### config.mk
export PLATFORM = ihp-sg13g2
export DESIGN_NAME = game_flow_controller_flat
export DESIGN_NICKNAME = d
export VERILOG_FILES = /design/src/rtl/game_pkg.sv /design/src/rtl/game_flow_controller_if.sv /design/src/rtl/game_flow_controller_phase_timer.sv /design/src/rtl/game_flow_controller.sv /design/src/flat_wrapper.sv
export SDC_FILE = /design/constraint.sdc
export NUM_CORES = 1
export LEC_CHECK = 0
export BUFFER_PORTS_ARGS = -buffer_cell sg13g2_buf_2
export CORE_MARGIN = 18
export CORE_UTILIZATION = 60
export DETAILED_ROUTE_END_ITERATION = 7
export PLACE_DENSITY = 0.8
export SETUP_SLACK_MARGIN = 0.2
export SYNTH_ARGS = -nofsm -noshare
export SYNTH_HDL_FRONTEND = slang
export SYNTH_HIERARCHICAL = 1
export SYNTH_SLANG_ARGS = --single-unit
### constraint.sdc
create_clock -name clk_i -period 3.1 [get_ports clk_i]
set_clock_uncertainty 0.15 [all_clocks]
set_input_delay 0.31 -clock clk_i [delete_from_list [all_inputs] [get_ports clk_i]]
set_output_delay 0.31 -clock clk_i [all_outputs]
set_load 0.02 [all_outputs]
### src/rtl/game_pkg.sv
// Shared types and constants for the game flow controller.
package game_pkg;

   typedef enum logic [2:0] {
      TITLE     = 3'b000,
      READY     = 3'b001,
      PLAYING   = 3'b010,
      PAUSED    = 3'b011,
      DYING     = 3'b100,
      CLEAR     = 3'b101,
      GAME_OVER = 3'b111
   } game_state_t;

   localparam int LIVES_W = 3;
   localparam int LEVEL_W = 4;

   // Default phase lengths at a 100 MHz system clock
   localparam int CLK_HZ      = 100_000_000;
   localparam int DEF_COLLIDE = 2 * CLK_HZ;
   localparam int DEF_READY   = CLK_HZ;
   localparam int DEF_DYING   = (3 * CLK_HZ) / 2;
   localparam int DEF_CLEAR   = 2 * CLK_HZ;

   function automatic int timer_w(int a, int b, int c, int d);
      int m;
      int w;
      m = a;
      if (b > m) m = b;
      if (c > m) m = c;
      if (d > m) m = d;
      w = $clog2(m);
      return (w < 1) ? 1 : w;
   endfunction

endpackage

### src/rtl/game_flow_controller_if.sv
// Control inputs and status outputs between conditioning and render logic.
interface game_flow_controller_if;
   import game_pkg::*;

   logic                start_i;
   logic                pause_i;
   logic                collision_i;
   logic                level_done_i;
   logic                ack_i;
   game_state_t         game_state_o;
   logic [LIVES_W-1:0]  lives_o;
   logic [LEVEL_W-1:0]  level_o;
   logic                won_o;
   logic                freeze_o;
   logic                respawn_o;
   logic                level_load_o;

   modport master (
      output start_i, pause_i, collision_i, level_done_i, ack_i,
      input  game_state_o, lives_o, level_o, won_o,
      input  freeze_o, respawn_o, level_load_o
   );

   modport slave (
      input  start_i, pause_i, collision_i, level_done_i, ack_i,
      output game_state_o, lives_o, level_o, won_o,
      output freeze_o, respawn_o, level_load_o
   );

endinterface

### src/rtl/game_flow_controller_phase_timer.sv
// phase_timer: loadable up-counter with clear, enable and terminal count.
module phase_timer #(
   parameter int W = 8
) (
   input  logic         clk,
   input  logic         rst,
   input  logic         clr,
   input  logic         load,
   input  logic [W-1:0] load_val,
   input  logic         en,
   input  logic [W-1:0] limit,
   output logic [W-1:0] count,
   output logic         tc
);

   always_ff @(posedge clk or posedge rst) begin
      if (rst)
         count <= '0;
      else if (clr)
         count <= '0;
      else if (load)
         count <= load_val;
      else if (en)
         count <= count + 1'b1;
   end

   assign tc = (count == limit);

endmodule

### src/rtl/game_flow_controller.sv
// Game flow FSM: title, ready, play, pause, death, level clear, game over.
// Define EXTRA_LIFE_EN to award a life (max 7) on every level clear.
module game_flow_controller
   import game_pkg::*;
#(
   parameter int LIVES          = 3,
   parameter int LEVELS         = 4,
   parameter int COLLIDE_CYCLES = DEF_COLLIDE,
   parameter int READY_CYCLES   = DEF_READY,
   parameter int DYING_CYCLES   = DEF_DYING,
   parameter int CLEAR_CYCLES   = DEF_CLEAR
) (
   input  logic              clk_i,
   input  logic              reset,
   game_flow_controller_if.slave bus
);

   localparam int TW = timer_w(COLLIDE_CYCLES, READY_CYCLES,
                               DYING_CYCLES, CLEAR_CYCLES);

   localparam logic [LIVES_W-1:0] LIVES_INIT = LIVES_W'(LIVES);
   localparam logic [LEVEL_W-1:0] LEVEL_LAST = LEVEL_W'(LEVELS - 1);

   game_state_t        state;
   logic [LIVES_W-1:0] lives;
   logic [LEVEL_W-1:0] level;
   logic               won;
   logic               freeze;
   logic               respawn;
   logic               level_load;
   logic               armed;

   logic               t_clr;
   logic               t_en;
   logic [TW-1:0]      t_limit;
   logic [TW-1:0]      t_count;
   logic               t_tc;

   phase_timer #(.W(TW)) u_timer (
      .clk      (clk_i),
      .rst      (reset),
      .clr      (t_clr),
      .load     (1'b0),
      .load_val ('0),
      .en       (t_en),
      .limit    (t_limit),
      .count    (t_count),
      .tc       (t_tc)
   );

   // Clearing on the terminal cycle guarantees a zero count on state entry
   always_comb begin
      t_clr   = 1'b1;
      t_en    = 1'b0;
      t_limit = '0;
      case (state)
         READY: begin
            t_limit = TW'(READY_CYCLES - 1);
            t_clr   = t_tc;
            t_en    = ~t_tc;
         end
         PLAYING: begin
            t_limit = TW'(COLLIDE_CYCLES - 1);
            t_clr   = bus.level_done_i | bus.pause_i
                    | ~bus.collision_i | t_tc;
            t_en    = ~t_clr;
         end
         DYING: begin
            t_limit = TW'(DYING_CYCLES - 1);
            t_clr   = t_tc;
            t_en    = ~t_tc;
         end
         CLEAR: begin
            t_limit = TW'(CLEAR_CYCLES - 1);
            t_clr   = t_tc;
            t_en    = ~t_tc;
         end
         default: begin
            t_clr = 1'b1;
         end
      endcase
   end

   always_ff @(posedge clk_i or posedge reset) begin
      if (reset) begin
         state      <= TITLE;
         lives      <= LIVES_INIT;
         level      <= '0;
         won        <= 1'b0;
         freeze     <= 1'b1;
         respawn    <= 1'b0;
         level_load <= 1'b0;
         armed      <= 1'b0;
      end else begin
         respawn    <= 1'b0;
         level_load <= 1'b0;
         case (state)
            TITLE: begin
               armed <= armed | ~bus.start_i;
               if (bus.start_i && armed) begin
                  state      <= READY;
                  lives      <= LIVES_INIT;
                  level      <= '0;
                  won        <= 1'b0;
                  respawn    <= 1'b1;
                  level_load <= 1'b1;
               end
            end
            READY: begin
               if (t_tc) begin
                  state  <= PLAYING;
                  freeze <= 1'b0;
               end
            end
            PLAYING: begin
               if (bus.level_done_i) begin
                  state  <= CLEAR;
                  freeze <= 1'b1;
               end else if (bus.pause_i) begin
                  state  <= PAUSED;
                  freeze <= 1'b1;
               end else if (bus.collision_i && t_tc) begin
                  state  <= DYING;
                  freeze <= 1'b1;
               end
            end
            PAUSED: begin
               if (bus.pause_i) begin
                  state  <= PLAYING;
                  freeze <= 1'b0;
               end
            end
            DYING: begin
               if (t_tc) begin
                  if (lives != '0)
                     lives <= lives - 1'b1;
                  if (lives <= LIVES_W'(1)) begin
                     state <= GAME_OVER;
                     won   <= 1'b0;
                  end else begin
                     state   <= READY;
                     respawn <= 1'b1;
                  end
               end
            end
            CLEAR: begin
               if (t_tc) begin
                  if (level >= LEVEL_LAST) begin
                     state <= GAME_OVER;
                     won   <= 1'b1;
                  end else begin
                     state      <= READY;
                     level      <= level + 1'b1;
                     respawn    <= 1'b1;
                     level_load <= 1'b1;
`ifdef EXTRA_LIFE_EN
                     if (lives != '1)
                        lives <= lives + 1'b1;
`endif
                  end
               end
            end
            GAME_OVER: begin
               if (bus.ack_i) begin
                  state <= TITLE;
                  armed <= 1'b0;
               end
            end
            default: begin
               state  <= TITLE;
               freeze <= 1'b1;
               armed  <= 1'b0;
            end
         endcase
      end
   end

   assign bus.game_state_o = state;
   assign bus.lives_o      = lives;
   assign bus.level_o      = level;
   assign bus.won_o        = won;
   assign bus.freeze_o     = freeze;
   assign bus.respawn_o    = respawn;
   assign bus.level_load_o = level_load;

endmodule
### src/flat_wrapper.sv
// flat-port wrapper written by rule: the top's interface ports become plain ports
module game_flow_controller_flat import game_pkg::*;
#(
   parameter int LIVES          = 3,
   parameter int LEVELS         = 4,
   parameter int COLLIDE_CYCLES = DEF_COLLIDE,
   parameter int READY_CYCLES   = DEF_READY,
   parameter int DYING_CYCLES   = DEF_DYING,
   parameter int CLEAR_CYCLES   = DEF_CLEAR
)
  (clk_i, reset, bus_start_i, bus_pause_i, bus_collision_i, bus_level_done_i, bus_ack_i, bus_game_state_o, bus_lives_o, bus_level_o, bus_won_o, bus_freeze_o, bus_respawn_o, bus_level_load_o);
  game_flow_controller_if bus_i ();
  input  logic clk_i;
  input  logic reset;
  input wire logic [$bits(bus_i.start_i)-1:0] bus_start_i;
  input wire logic [$bits(bus_i.pause_i)-1:0] bus_pause_i;
  input wire logic [$bits(bus_i.collision_i)-1:0] bus_collision_i;
  input wire logic [$bits(bus_i.level_done_i)-1:0] bus_level_done_i;
  input wire logic [$bits(bus_i.ack_i)-1:0] bus_ack_i;
  output wire logic [$bits(bus_i.game_state_o)-1:0] bus_game_state_o;
  output wire logic [$bits(bus_i.lives_o)-1:0] bus_lives_o;
  output wire logic [$bits(bus_i.level_o)-1:0] bus_level_o;
  output wire logic [$bits(bus_i.won_o)-1:0] bus_won_o;
  output wire logic [$bits(bus_i.freeze_o)-1:0] bus_freeze_o;
  output wire logic [$bits(bus_i.respawn_o)-1:0] bus_respawn_o;
  output wire logic [$bits(bus_i.level_load_o)-1:0] bus_level_load_o;
  assign bus_i.start_i = bus_start_i;
  assign bus_i.pause_i = bus_pause_i;
  assign bus_i.collision_i = bus_collision_i;
  assign bus_i.level_done_i = bus_level_done_i;
  assign bus_i.ack_i = bus_ack_i;
  assign bus_game_state_o = bus_i.game_state_o;
  assign bus_lives_o = bus_i.lives_o;
  assign bus_level_o = bus_i.level_o;
  assign bus_won_o = bus_i.won_o;
  assign bus_freeze_o = bus_i.freeze_o;
  assign bus_respawn_o = bus_i.respawn_o;
  assign bus_level_load_o = bus_i.level_load_o;
  game_flow_controller #(.LIVES(LIVES), .LEVELS(LEVELS), .COLLIDE_CYCLES(COLLIDE_CYCLES), .READY_CYCLES(READY_CYCLES), .DYING_CYCLES(DYING_CYCLES), .CLEAR_CYCLES(CLEAR_CYCLES)) u_core (.clk_i(clk_i), .reset(reset), .bus(bus_i));
endmodule
Yosys cells after proc, flatten, opt, wreduce, memory -nomap -nowiden
Index checks and enable logic that the tools add are counted.

Bits in registers: 43. Output and inout bits: 14.

Add/sub/neg operators: 3. Magnitude comparators: 2. Eq/ne operators: 18. Mux-type cells: 46. Bitwise gates (word level): 10. Reductions and logical operators: 18.

Operators by type and width (number): case mux 28 bit (3 select lines) (1); two-way mux 28 bit (2); two-way mux 3 bit (14); adder 28 x 1 -> 28 bit, second input constant (1); equality test 28 bit (1); case mux 3 bit (7 select lines) (1); two-way mux 1 bit (16); inequality test 2 x 1 -> 1 bit, second input constant (7); two-way mux 4 bit (3); AND reduction 4 bit (3); equality test 3 bit, second input constant (3); case mux 1 bit (3 select lines) (3); case mux 4 bit (2 select lines) (1); AND reduction 7 bit (1); equality test 3 x 2 -> 1 bit, second input constant (2); inequality test 2 bit, second input constant (3); NOT 1 bit (6); case mux 1 bit (2 select lines) (3); case mux 3 bit (2 select lines) (1); AND reduction 6 bit (1); nonzero test 2 bit (3); nonzero test 3 bit (2); OR reduction 5 bit (1); adder 4 x 1 -> 4 bit, second input constant (1); 13 further kinds (17).

Longest topological paths before layout
Gate-level depths: netlist (run 1).

Depth in word-level cells: 9. Depth in mapped cells: 16. Mapped depth without buffers: 15.

Hierarchy
The synthesis (run 1) kept the hierarchy.

Modules (own cells, without submodules): phase_timer (times used 1, cells an instance 259, area each 3803.0 um^2, seq. area each 1371.7 um^2); game_flow_controller (times used 1, cells an instance 119, area each 1669.1 um^2, seq. area each 734.8 um^2).

Least setup slack after synthesis (run 1)
No wires, ideal clock.

Path type: register to register. Start: reg u_core.state[2], in the netlist u_core/bus.game_state_o[2]. End: reg u_core.u_timer.count[10]. Arrival: 2.419 ns. Data required time: 2.812 ns. Setup slack: 0.392 ns. Stages on the path, launching flop included: 16. Buffers on the path: 2. Path through: dfrbpq_1 buf_8 nor2_2 xnor2_1 xor2_1 nor4_1 nand4_1 nor4_1 inv_1 nand2_1 inv_1 nand4_1 buf_1 or2_1 o21ai_1 a221oi_1.

Elaborated cells on any way between the ends: 15. Classes of those cells: eq/ne: 5; mux: 4; bitwise: 3; reduce/logical: 3.

RTL lines: from (decl) (RTL line game_flow_controller.sv:24) `game_state_t state;`; from (signal assigned) (RTL line game_flow_controller.sv:86) `state <= TITLE;`; from (signal assigned) (RTL line game_flow_controller.sv:101) `state <= READY;`; from (signal assigned) (RTL line game_flow_controller.sv:111) `state <= PLAYING;`; equality test 3 x 2 -> 1 bit / equality test 3 bit (equally long branches) (RTL line game_flow_controller.sv:56) `case (state)`; OR reduction 2 bit (no line); case mux 28 bit (3 select lines) * (RTL line game_flow_controller.sv:56); net u_core.t_limit[0] (RTL line game_flow_controller.sv:35) `logic [TW-1:0] t_limit;`; equality test 28 bit * (RTL line game_flow_controller_phase_timer.sv:27) `assign tc = (count == limit);`; net u_core.t_tc (RTL line game_flow_controller.sv:37) `logic t_tc;`; bitwise OR 1 bit (RTL line game_flow_controller.sv:65) `| ~bus.collision_i | t_tc;`; case mux 1 bit (2 select lines) * (RTL line game_flow_controller.sv:56); net u_core.t_clr (RTL line game_flow_controller.sv:33) `logic t_clr;`; two-way mux 28 bit / nonzero test 2 bit (equally long branches); to (signal assigned) (RTL line game_flow_controller_phase_timer.sv:22) `count <= load_val;`; to (signal assigned) (RTL line game_flow_controller_phase_timer.sv:24) `count <= count + 1'b1;`; to (decl) (RTL line game_flow_controller_phase_timer.sv:12) `output logic [W-1:0] count,`.

The timed path passes the listed nets; every way through them passes the cells marked *. A chain may end at the register's enable or synchronous reset.

Worst setup path in the final report (run 1)
Start: reg u_core.state[1], in the netlist u_core/bus.game_state_o[1]. End: reg u_core.u_timer.count[18].

Same word-level chain as after synthesis.

==> results of run 1 <==
## cells in the final DEF, fill, tap and decap left out, types with 11 or more instances in the layout
master	n
sg13g2_dfrbpq_1	42
sg13g2_nand2_1	40
sg13g2_a21oi_1	35
sg13g2_tielo	32
sg13g2_inv_1	31
sg13g2_nor2_1	26
sg13g2_o21ai_1	25
sg13g2_xnor2_1	23
sg13g2_buf_2	22
sg13g2_buf_1	21
sg13g2_nor4_1	20
sg13g2_xor2_1	17
sg13g2_nand4_1	16
sg13g2_nor3_1	11
## per-layer routing
metal / up-vias / track usage / routed length [microns]
Metal2: 1313 / 0.2359 / 5358
Metal5: - / 0 / 86
Metal1: 1468 / - / -
Metal3: 133 / 0.1171 / 4116
Metal4: 16 / 0.008258 / 795
## layout make-up
cell class | count | area (sq um) | area share
multi-input combinational | 288 | 3039 | 0.5021
sequential | 43 | 2108 | 0.3483
timing repair buffer | 44 | 366.5 | 0.06055
tie | 32 | 232.2 | 0.03837
inverter | 27 | 148.8 | 0.02458
clock buffer | 9 | 130.6 | 0.02158
clock inverter | 5 | 27.22 | 0.004496
## worst max-delay path, delay by kind of cell, from the launching register on
kind,cells,cell delay [ns]
xor+xnor,1,0.11
simple gates,10,1.37
buf+inv,5,0.65
flops,1,0.24
## sequential cells by signal, indices dropped and copies added, names as in the netlist
name	flops
u_core/u_timer/count	28
u_core/bus.level_o	4
u_core/bus.game_state_o	3
u_core/bus.lives_o	3
u_core/armed	1
u_core/bus.freeze_o	1
u_core/bus.level_load_o	1
u_core/bus.respawn_o	1
u_core/bus.won_o	1
## worst max-delay path by stage
stage / slack (ns) / endpoint
final: 0.43 / u_core/u_timer/count[18]$_DFFE_PP0P_
after global routing: 0.22 / u_core/u_timer/count[18]$_DFFE_PP0P_
after CTS: 0.30 / u_core/u_timer/count[10]$_DFFE_PP0P_
after detailed placement: 0.24 / u_core/u_timer/count[10]$_DFFE_PP0P_
after global placement: 0.40 / u_core/u_timer/count[11]$_DFFE_PP0P_
after floorplan: 0.39 / u_core/u_timer/count[10]$_DFFE_PP0P_
## power by group through the flow
stage | combinational [uW] | clock (uW) | sequential [uW]
detailed placement | 974 | 0 | 1320
finish | 1010 | 238 | 1310
floorplan | 762 | 0 | 1270
global placement | 943 | 0 | 1310
global route | 1110 | 266 | 1340
CTS | 988 | 247 | 1310
## kinds of logic after synthesis
family / Yosys count / share of synthesized area
mux: 4 / 0.01326
flops: 43 / 0.3850
simple gates: 169 / 0.2981
xor+xnor: 40 / 0.1061
buf+inv: 46 / 0.06101
other cells: 1 / 0.001326
compound gates: 75 / 0.1353
## stage by stage
step	instances	worst slack (ns)
finish	448	0.4288
global route	448	0.2230
CTS	445	0.3042
detailed placement	430	0.2411
global placement	430	0.4007
floorplan	409	0.3925
## timing repair
action | in CTS | in global routing
setup buffers | 1 | 3
gates resized for setup | 0 | 5
endpoints found under the setup margin | 1 | 12
pin swaps | 1 | 2
==> summary.md, run 1 <==
- **cell occurring most often along the worst timing path** sg13g2_nand2_1
- **Cell Chain, Critical Path** buf_1 > buf_2 > nand2_1 > nand2_1 > xor2_1 > nor4_1 > nand4_1 > nor4_2 > inv_1 > nand2_1 > inv_1 > nand2_1 > nor3_2 > buf_1 > and4_1 > nor4_1
- **die footprint** 17290 sq um
- **share of power burned in the clock network** 0.093
- **largest net degree at the start of global routing** 42
- **max-fanout violation count** 0
- **via/cell ratio** 6.540
- **Crit Path Max Fanout** 8
- **number of antenna violations at the first check in global routing** 0
- **Sequential Power Share** 0.512
- **actual transition at the worst max-transition pin** 0.3865 ns
- **synthesized flop and latch total** 43
- **final design instance area without fill** 6053 sq um
- **number of synthesis warnings** 5
- **Initial DRT Pass Iterations** 4
- **Psw** 920.5 uW
- **area of the core region** 8981 sq um
- **type of origin of the critical path** flip-flop
- **post-synthesis to final-layout area growth** 10.61%
- **clock-pin slew of the registers on the worst-case setup and hold paths** 0.05 ns
- **Avg Synthesized Cell Area** 14.48 sq um
- **launch point of the worst hold path** u_core/bus.lives_o[2]$_DFFE_PP0P_
- **upper clock frequency limit** 374.4 MHz
- **Placer Congestion** 0.5435
- **number of distinct library cells after synthesis** 34
- **number of stages on the worst hold path** 2
- **class of the worst hold path** reg -> reg
- **first-pass GRT wire length** 17170 microns
- **count of input and output buffers** 20
- **number of global-route vias before repair** 2833
- **count of filler cells inserted in the layout** 445
- **Final Power** 2556 uW
- **worst setup path category** reg -> reg
- **proportion of total power due to net switching** 0.3601
- **number of design rule violations left after detail routing** 0
- **proportion of synthesized chip area in sequential cells** 0.3850
- **sum of overflow across all layers after global routing** 0
- **reg2reg path depth** 16
- **post-route core utilization** 0.6739
- **die outline height** 131.5 microns
- **Min Clock Period, post-route** 2.671 ns
- **Logic pwr share** 0.395
- **HPWL after detailed placement** 7793 microns
- **WL/cell** 23.12 microns
- **maximum clock insertion buffer count** 2
- **cell type with the largest total area after synthesis** sg13g2_dfrbpq_1
- **width of the die** 131.5 microns
- **number of hold violations in the final report** 0
- **Top-Level Pins** 21
- **via count** 2930
- **static leakage** 0.2108 uW
- **biggest cell delay along the critical path** 0.24 ns
- **TritonCTS Sinks** 43
- **startpoint of the worst-slack reg-to-reg timing path** u_core/bus.game_state_o[1]$_DFFE_PP0P_
- **drt initial violations** 248
- **Reg2Reg Capture Point** u_core/u_timer/count[18]$_DFFE_PP0P_
- **setup-violating endpoint count in the final report** 0
- **number of pins with negative max-slew slack in the final report** 0
- **hold bufs inserted after CTS** 0
- **clock latency at the later pin of the worst-skew pair** 0.23 ns
- **status** complete, no violations
- **Max IR drop VDD** 0.006590 V
- **ant diodes** 0
- **RSZ-0062 raised after global routing** false
- **kind of end point of the critical path** flip-flop
- **Crit path required time** 3.03 ns
- **number of core rows** 25
- **flop-to-flop setup slack** 0.43 ns
- **cts bufs inserted** 9
- **Well-Tap Cells** 0
- **data arrival at the endpoint of the critical path** 2.60 ns
- **main flop type after synthesis** sg13g2_dfrbpq_1
- **area of the mapped netlist** 5472 sq um
- **htree depth** 3
- **most frequent cells after synthesis** sg13g2_dfrbpq_1 (43), sg13g2_nand2_1 (40), sg13g2_a21oi_1 (35)
- **crit path launch** u_core/bus.game_state_o[1]$_DFFE_PP0P_
- **Detailed Route WL** 10360 microns
- **total power per unit cell area** 422.4 nW/um^2
- **Placed Instance Area** 5839 sq um
- **final setup TNS** 0 ns
- **root buffer selected by CTS** sg13g2_buf_4
- **most common cell in the netlist** sg13g2_dfrbpq_1
- **smallest hold slack** 0.1459 ns
- **Int Pwr** 1636 uW
- **overall routing resource usage** 0.08599
- **final net count** 452
- **share of final-layout standard cells stronger than drive strength 1** 0.1004
- **clock tree from TritonCTS** done
- **share of the clock period used by the worst path** 0.8617
- **area fraction of the dominant cell type after synthesis** 0.3850
- **Post-DRT Antenna Nets** 0
- **slowest library cell on the worst path** sg13g2_dfrbpq_1
- **synthesized instance count** 378
- **synth top area cells** sg13g2_dfrbpq_1 (38%), sg13g2_xnor2_1 (6.1%), sg13g2_a21oi_1 (5.8%), sg13g2_nand2_1 (5.3%), sg13g2_xor2_1 (4.5%)
- **Worst slew margin** 0.8459
- **initial cell density of the core** 0.6093
- **worst hold endpoint** u_core/bus.lives_o[2]$_DFFE_PP0P_
- **number of maximum-capacitance constraint violations** 0
Power figures use the tool's default switching activity.
==> inputs of run 2 (changes only) <==
--- a/config.mk
+++ b/config.mk
@@ -6,10 +6,10 @@
 export NUM_CORES = 1
 export LEC_CHECK = 0
 export BUFFER_PORTS_ARGS = -buffer_cell sg13g2_buf_2
-export CORE_MARGIN = 18
 export CORE_UTILIZATION = 60
 export DETAILED_ROUTE_END_ITERATION = 7
 export PLACE_DENSITY = 0.8
+export RECOVER_POWER = 100
 export SETUP_SLACK_MARGIN = 0.2
 export SYNTH_ARGS = -nofsm -noshare
 export SYNTH_HDL_FRONTEND = slang
==> run 2 against run 1 <==
Sequential cell count is the same. Fmax shrank 0.34%. Power shrank 0.92%. Critical path depth grew 1. First-iteration DRC count grew 22%. Register-to-register slack is essentially flat. Non-clock buffer count grew 1. Setup slack lost 0.0092 ns. Critical path type unchanged.
==> summary.md, run 2 (synthesis results as in run 1) <==
- **RSZ-0062 raised after global routing** false
- **drt initial violations** 303
- **htree depth** 3
- **WL/cell** 22.67 microns
- **sum of overflow across all layers after global routing** 0
- **number of global-route vias before repair** 2746
- **biggest cell delay along the critical path** 0.25 ns
- **first-pass GRT wire length** 16420 microns
- **total power per unit cell area** 422.8 nW/um^2
- **Post-Place Worst Slack** 0.3398 ns
- **status** complete, no violations
- **Worst slew margin** 0.8404
- **Initial DRT Pass Iterations** 4
- **post-route core utilization** 0.6949
- **number of core rows** 24
- **Well-Tap Cells** 0
- **Reg with most FFs** u_core/u_timer/count
- **die outline height** 130.5 microns
- **area of the core region** 8622 sq um
- **type of origin of the critical path** flip-flop
- **most common cell after layout, fill and taps aside** sg13g2_dfrbpq_1
- **width of the die** 130.5 microns
- **number of stages on the worst hold path** 2
- **static leakage** 0.1854 uW
- **post-synthesis to final-layout area growth** 9.483%
- **final setup TNS** 0 ns
- **clock tree from TritonCTS** done
- **reg2reg path depth** 17
- **number of hold violations in the final report** 0
- **clock latency at the later pin of the worst-skew pair** 0.24 ns
- **Cell Chain, Critical Path** buf_1 > inv_1 > nand2_1 > nor2_1 > or2_1 > xor2_1 > nor4_1 > nand4_1 > nor4_1 > inv_1 > nand2_1 > inv_1 > nand2_1 > nor3_2 > buf_1 > and4_1 > nor4_1
- **Placer Congestion** 0.4860
- **Post-DRT Antenna Nets** 0
- **class of the worst hold path** reg -> reg
- **cts bufs inserted** 9
- **number of antenna violations at the first check in global routing** 0
- **smallest hold slack** 0.1388 ns
- **final net count** 453
- **die footprint** 17030 sq um
- **top library cells by usage in the layout, fill and taps aside** sg13g2_dfrbpq_1 (43), sg13g2_nand2_1 (40), sg13g2_buf_1 (38)
- **max-fanout violation count** 0
- **Crit path required time** 3.04 ns
- **Top-Level Pins** 21
- **data arrival at the endpoint of the critical path** 2.62 ns
- **Min Clock Period, post-route** 2.680 ns
- **TritonCTS Sinks** 43
- **share of the clock period used by the worst path** 0.8646
- **root buffer selected by CTS** sg13g2_buf_4
- **count of filler cells inserted in the layout** 444
- **number of maximum-capacitance constraint violations** 0
- **upper clock frequency limit** 373.1 MHz
- **via count** 2942
- **ant diodes** 0
- **Crit Path Max Fanout** 8
- **slowest library cell on the worst path** sg13g2_dfrbpq_1
- **largest net degree at the start of global routing** 42
- **Max IR drop VDD** 0.004290 V
- **hold bufs inserted after CTS** 0
- **Detailed Route WL** 10180 microns
- **initial cell density of the core** 0.6347
- **number of pins with negative max-slew slack in the final report** 0
- **Final Power** 2533 uW
- **clock-pin slew of the registers on the worst-case setup and hold paths** 0.05 ns
- **worst setup path category** reg -> reg
- **overall routing resource usage** 0.08309
- **maximum clock insertion buffer count** 2
- **kind of end point of the critical path** flip-flop
- **flip-flop count of the largest register, all copies and words added** 28
- **count of input and output buffers** 20
- **final worst setup slack** 0.4197 ns
- **HPWL after detailed placement** 7596 microns
- **number of design rule violations left after detail routing** 0
- **actual transition at the worst max-transition pin** 0.4002 ns
- **setup-violating endpoint count in the final report** 0
- **via/cell ratio** 6.552
- **share of final-layout standard cells stronger than drive strength 1** 0.05568
run 2: changes by cell type in the layout (fill, tap and decap cells not counted), sizes merged:
cell | before | now
buf | 53 | 54
run 2: timing repair:
action / in CTS / in global routing
hold endpoints to repair: 0 / 0
resized for setup: 0 / 4
endpoints found under the setup margin: 0 / 14
setup buffers: 0 / 4
run 2: cell type report:
cell class | instances | area, sq um | area share
multi-input cells | 288 | 3006 | 0.5018
clock buffers | 9 | 130.6 | 0.02180
flip-flops and latches | 43 | 2107 | 0.3516
clock inverters | 5 | 27.22 | 0.004543
inverters | 27 | 148.8 | 0.02483
tie cells | 32 | 232.2 | 0.03876
repair buffers | 45 | 339.3 | 0.05663
run 2: critical path: cells and delay by family, from the launching register on:
kind | cells | cell delay [ns]
xor+xnor | 1 | 0.06
flops | 1 | 0.25
buf+inv | 5 | 0.59
simple gates | 11 | 1.47
run 2: report_power, final:
group,switching (uW),internal (uW)
clock network,130,112
registers,223,1090
logic,556,424
run 2: final timing paths:
| path | start | to | slack, ns |
|---|---|---|---|
| worst max-delay path | u_core/bus.game_state_o[1]$_DFFE_PP0P_ | u_core/u_timer/count[17]$_DFFE_PP0P_ | 0.42 |
| worst min register to register | u_core/bus.lives_o[2]$_DFFE_PP0P_ | u_core/bus.lives_o[2]$_DFFE_PP0P_ | 0.14 |
| max in group asynchronous | reset | u_core/u_timer/count[14]$_DFFE_PP0P_ | 2.08 |
| worst min-delay path | u_core/bus.lives_o[2]$_DFFE_PP0P_ | u_core/bus.lives_o[2]$_DFFE_PP0P_ | 0.14 |
| worst max register to register | u_core/bus.game_state_o[1]$_DFFE_PP0P_ | u_core/u_timer/count[17]$_DFFE_PP0P_ | 0.42 |
| min in group asynchronous | reset | u_core/u_timer/count[24]$_DFFE_PP0P_ | 0.21 |
run 2: stage by stage:
stage	instance area, sq um	cells
finish	5991	449
global route	5991	449
CTS	6004	445
detailed placement	5846	431
global placement	5846	431
floorplan	5697	409
run 2: metal layers:
layer / routed length, microns / GRT usage / up-vias
Metal1: - / - / 1474
Metal3: 4239 / 0.1209 / 132
Metal2: 5173 / 0.2203 / 1334
Metal4: 752 / 0.004659 / 2
Metal5: 14 / 0 / -
==> inputs of run 3 (changes only) <==
--- a/config.mk
+++ b/config.mk
@@ -6,9 +6,11 @@
 export NUM_CORES = 1
 export LEC_CHECK = 0
 export BUFFER_PORTS_ARGS = -buffer_cell sg13g2_buf_2
-export CORE_UTILIZATION = 60
+export CORE_UTILIZATION = 39
+export CTS_BUF_LIST = sg13g2_buf_16
 export DETAILED_ROUTE_END_ITERATION = 7
-export PLACE_DENSITY = 0.8
+export GPL_TIMING_DRIVEN = 0
+export PLACE_DENSITY = 0.55
 export RECOVER_POWER = 100
 export SETUP_SLACK_MARGIN = 0.2
 export SYNTH_ARGS = -nofsm -noshare
==> run 3 against run 2 <==
Core utilization down 21 points. Sequential power about the same. Via count down 1.4%. Die area up 38%. Sequential share of layout area down 2.7 points. Clock power rose to 2.6 times the previous value. Largest power group unchanged. Highest routed layer unchanged.
==> summary.md, run 3 (synthesis results as in run 1) <==
- **final worst setup slack** 0.3556 ns
- **total power per unit cell area** 460.7 nW/um^2
- **Metal3 GRT Util** 0.1035
- **static leakage** 0.4597 uW
- **setup-violating endpoint count in the final report** 0
- **number of hold violations in the final report** 0
- **class of the worst hold path** reg -> reg
- **final setup TNS** 0 ns
- **drt initial violations** 188
- **Detailed Route WL** 11360 microns
- **flop-to-flop setup slack** 0.36 ns
- **Reg with most FFs** u_core/u_timer/count
- **Worst slew margin** 0.8077
- **upper clock frequency limit** 364.4 MHz
- **number of design rule violations left after detail routing** 0
- **largest net degree at the start of global routing** 11
- **top library cells by usage in the layout, fill and taps aside** sg13g2_dfrbpq_1 (43), sg13g2_buf_1 (42), sg13g2_nand2_1 (40)
- **number of antenna violations at the first check in global routing** 0
- **number of placed instances, taps included** 448
- **number of global-route vias before repair** 2838
- **root buffer selected by CTS** sg13g2_buf_16
- **Max IR drop VDD** 0.003785 V
- **final net count** 469
- **flip-flop count of the largest register, all copies and words added** 28
- **Top-Level Pins** 21
- **hold bufs inserted after CTS** 0
- **Well-Tap Cells** 0
- **status** complete, no violations
- **number of core rows** 30
- **share of the clock period used by the worst path** 0.8853
- **via/cell ratio** 6.237
- **first-pass GRT wire length** 18010 microns
- **width of the die** 153.5 microns
- **post-synthesis to final-layout area growth** 18.44%
- **share of final-layout standard cells stronger than drive strength 1** 0.08817
- **kind of end point of the critical path** flip-flop
- **Placed Instance Area** 6017 sq um
- **Placer Congestion** 0.4568
- **clock-pin slew of the registers on the worst-case setup and hold paths** 0.02 ns
- **clock tree from TritonCTS** done
- **max-fanout violation count** 0
- **worst setup path category** reg -> reg
- **maximum clock insertion buffer count** 2
- **data arrival at the endpoint of the critical path** 2.62 ns
- **die outline height** 153.5 microns
- **HPWL after detailed placement** 8558 microns
- **final design instance area without fill** 6481 sq um
- **number of pins with negative max-slew slack in the final report** 0
- **number of maximum-capacitance constraint violations** 0
- **Post-Place Worst Slack** -0.3133 ns
- **Metal2 track utilization from global routing** 0.1729
- **most common cell after layout, fill and taps aside** sg13g2_dfrbpq_1
- **Crit path required time** 2.98 ns
- **overall routing resource usage** 0.06724
- **final std cells w/o fill** 465
- **ant diodes** 0
- **initial cell density of the core** 0.4087
- **gr busiest metal** Metal2
- **clock latency at the later pin of the worst-skew pair** 0.17 ns
- **via count** 2900
- **TritonCTS Sinks** 43
- **count of input and output buffers** 20
- **actual transition at the worst max-transition pin** 0.4821 ns
- **Metal4 usage** 0.0009679
- **type of origin of the critical path** flip-flop
- **sum of overflow across all layers after global routing** 0
- **Crit Path Max Fanout** 8
- **WL/cell** 24.44 microns
- **Initial DRT Pass Iterations** 4
- **Post-DRT Antenna Nets** 0
- **area of the core region** 13390 sq um
- **die footprint** 23550 sq um
- **RSZ-0062 raised after global routing** true
- **htree depth** 3
- **cts bufs inserted** 9
- **Min Clock Period, post-route** 2.744 ns
==> run 3: critical path, stage by stage, from the launching register on <==
cell and delay [ns]:
sg13g2_dfrbpq_1 0.22, sg13g2_buf_8 0.11, sg13g2_buf_2 0.11, sg13g2_nor2_1 0.16, sg13g2_xnor2_1 0.21, sg13g2_buf_2 0.16
sg13g2_xor2_1 0.09, sg13g2_nor4_1 0.17, sg13g2_nand4_1 0.17, sg13g2_nor4_2 0.18, sg13g2_inv_2 0.08, sg13g2_nand2_1 0.09
sg13g2_inv_2 0.08, sg13g2_nand2_1 0.09, sg13g2_nor3_2 0.08, sg13g2_buf_2 0.11, sg13g2_buf_2 0.12, sg13g2_a21o_1 0.12
sg13g2_a221oi_1 0.12
==> run 3: cell type report <==
| cell class | instances | area [sq um] |
|---|---|---|
| fillers | 812 | 6909 |
| multi-input cells | 288 | 3028 |
| flip-flops and latches | 43 | 2107 |
| clock buffers | 9 | 408.2 |
| repair buffers | 42 | 339.3 |
| tie cells | 32 | 232.2 |
| plain buffers | 19 | 186.9 |
| inverters | 27 | 152.4 |
| clock inverters | 5 | 27.22 |
==> run 3: timing repair <==
| action | 4_1_cts | 5_1_grt |
|---|---|---|
| setup buffers | 2 | 1 |
| gates resized for setup | 5 | 11 |
| endpoints found under the setup margin | 33 | 25 |
| pin swaps | 2 | 2 |
| hold endpoints to repair | 0 | 0 |
==> run 3: layer usage <==
metal | part of all wire | routed length, microns
Metal4 | 0.044 | 497
Metal3 | 0.43 | 4934
Metal2 | 0.52 | 5901
Metal5 | 0.0026 | 29
==> run 3: final timing paths <==
path,from,to,cells past startpoint
min in group asynchronous,reset,u_core/u_timer/count[9]$_DFFE_PP0P_,3
worst min register to register,u_core/bus.lives_o[2]$_DFFE_PP0P_,u_core/bus.lives_o[2]$_DFFE_PP0P_,2
worst max register to register,u_core/bus.game_state_o[2]$_DFFE_PP0P_,u_core/u_timer/count[16]$_DFFE_PP0P_,18
max in group asynchronous,reset,u_core/u_timer/count[14]$_DFFE_PP0P_,5
worst max-delay path,u_core/bus.game_state_o[2]$_DFFE_PP0P_,u_core/u_timer/count[16]$_DFFE_PP0P_,18
worst min-delay path,u_core/bus.lives_o[2]$_DFFE_PP0P_,u_core/bus.lives_o[2]$_DFFE_PP0P_,2
==> run 3: report_power, final <==
part,internal (uW),switching [uW]
sequential,1090,206
clock,426,189
combinational,478,593
total,2000,988
==> run 3: through the flow <==
step | utilization | power [uW] | hold WS, ns
after floorplan | - | 2029 | 0.1323
after global placement | 0.4390 | 2293 | 0.1330
after detailed placement | 0.4493 | 2340 | 0.1364
after CTS | 0.4844 | 2985 | 0.1436
after global routing | 0.4840 | 3167 | 0.1605
final | 0.4840 | 2986 | 0.1403
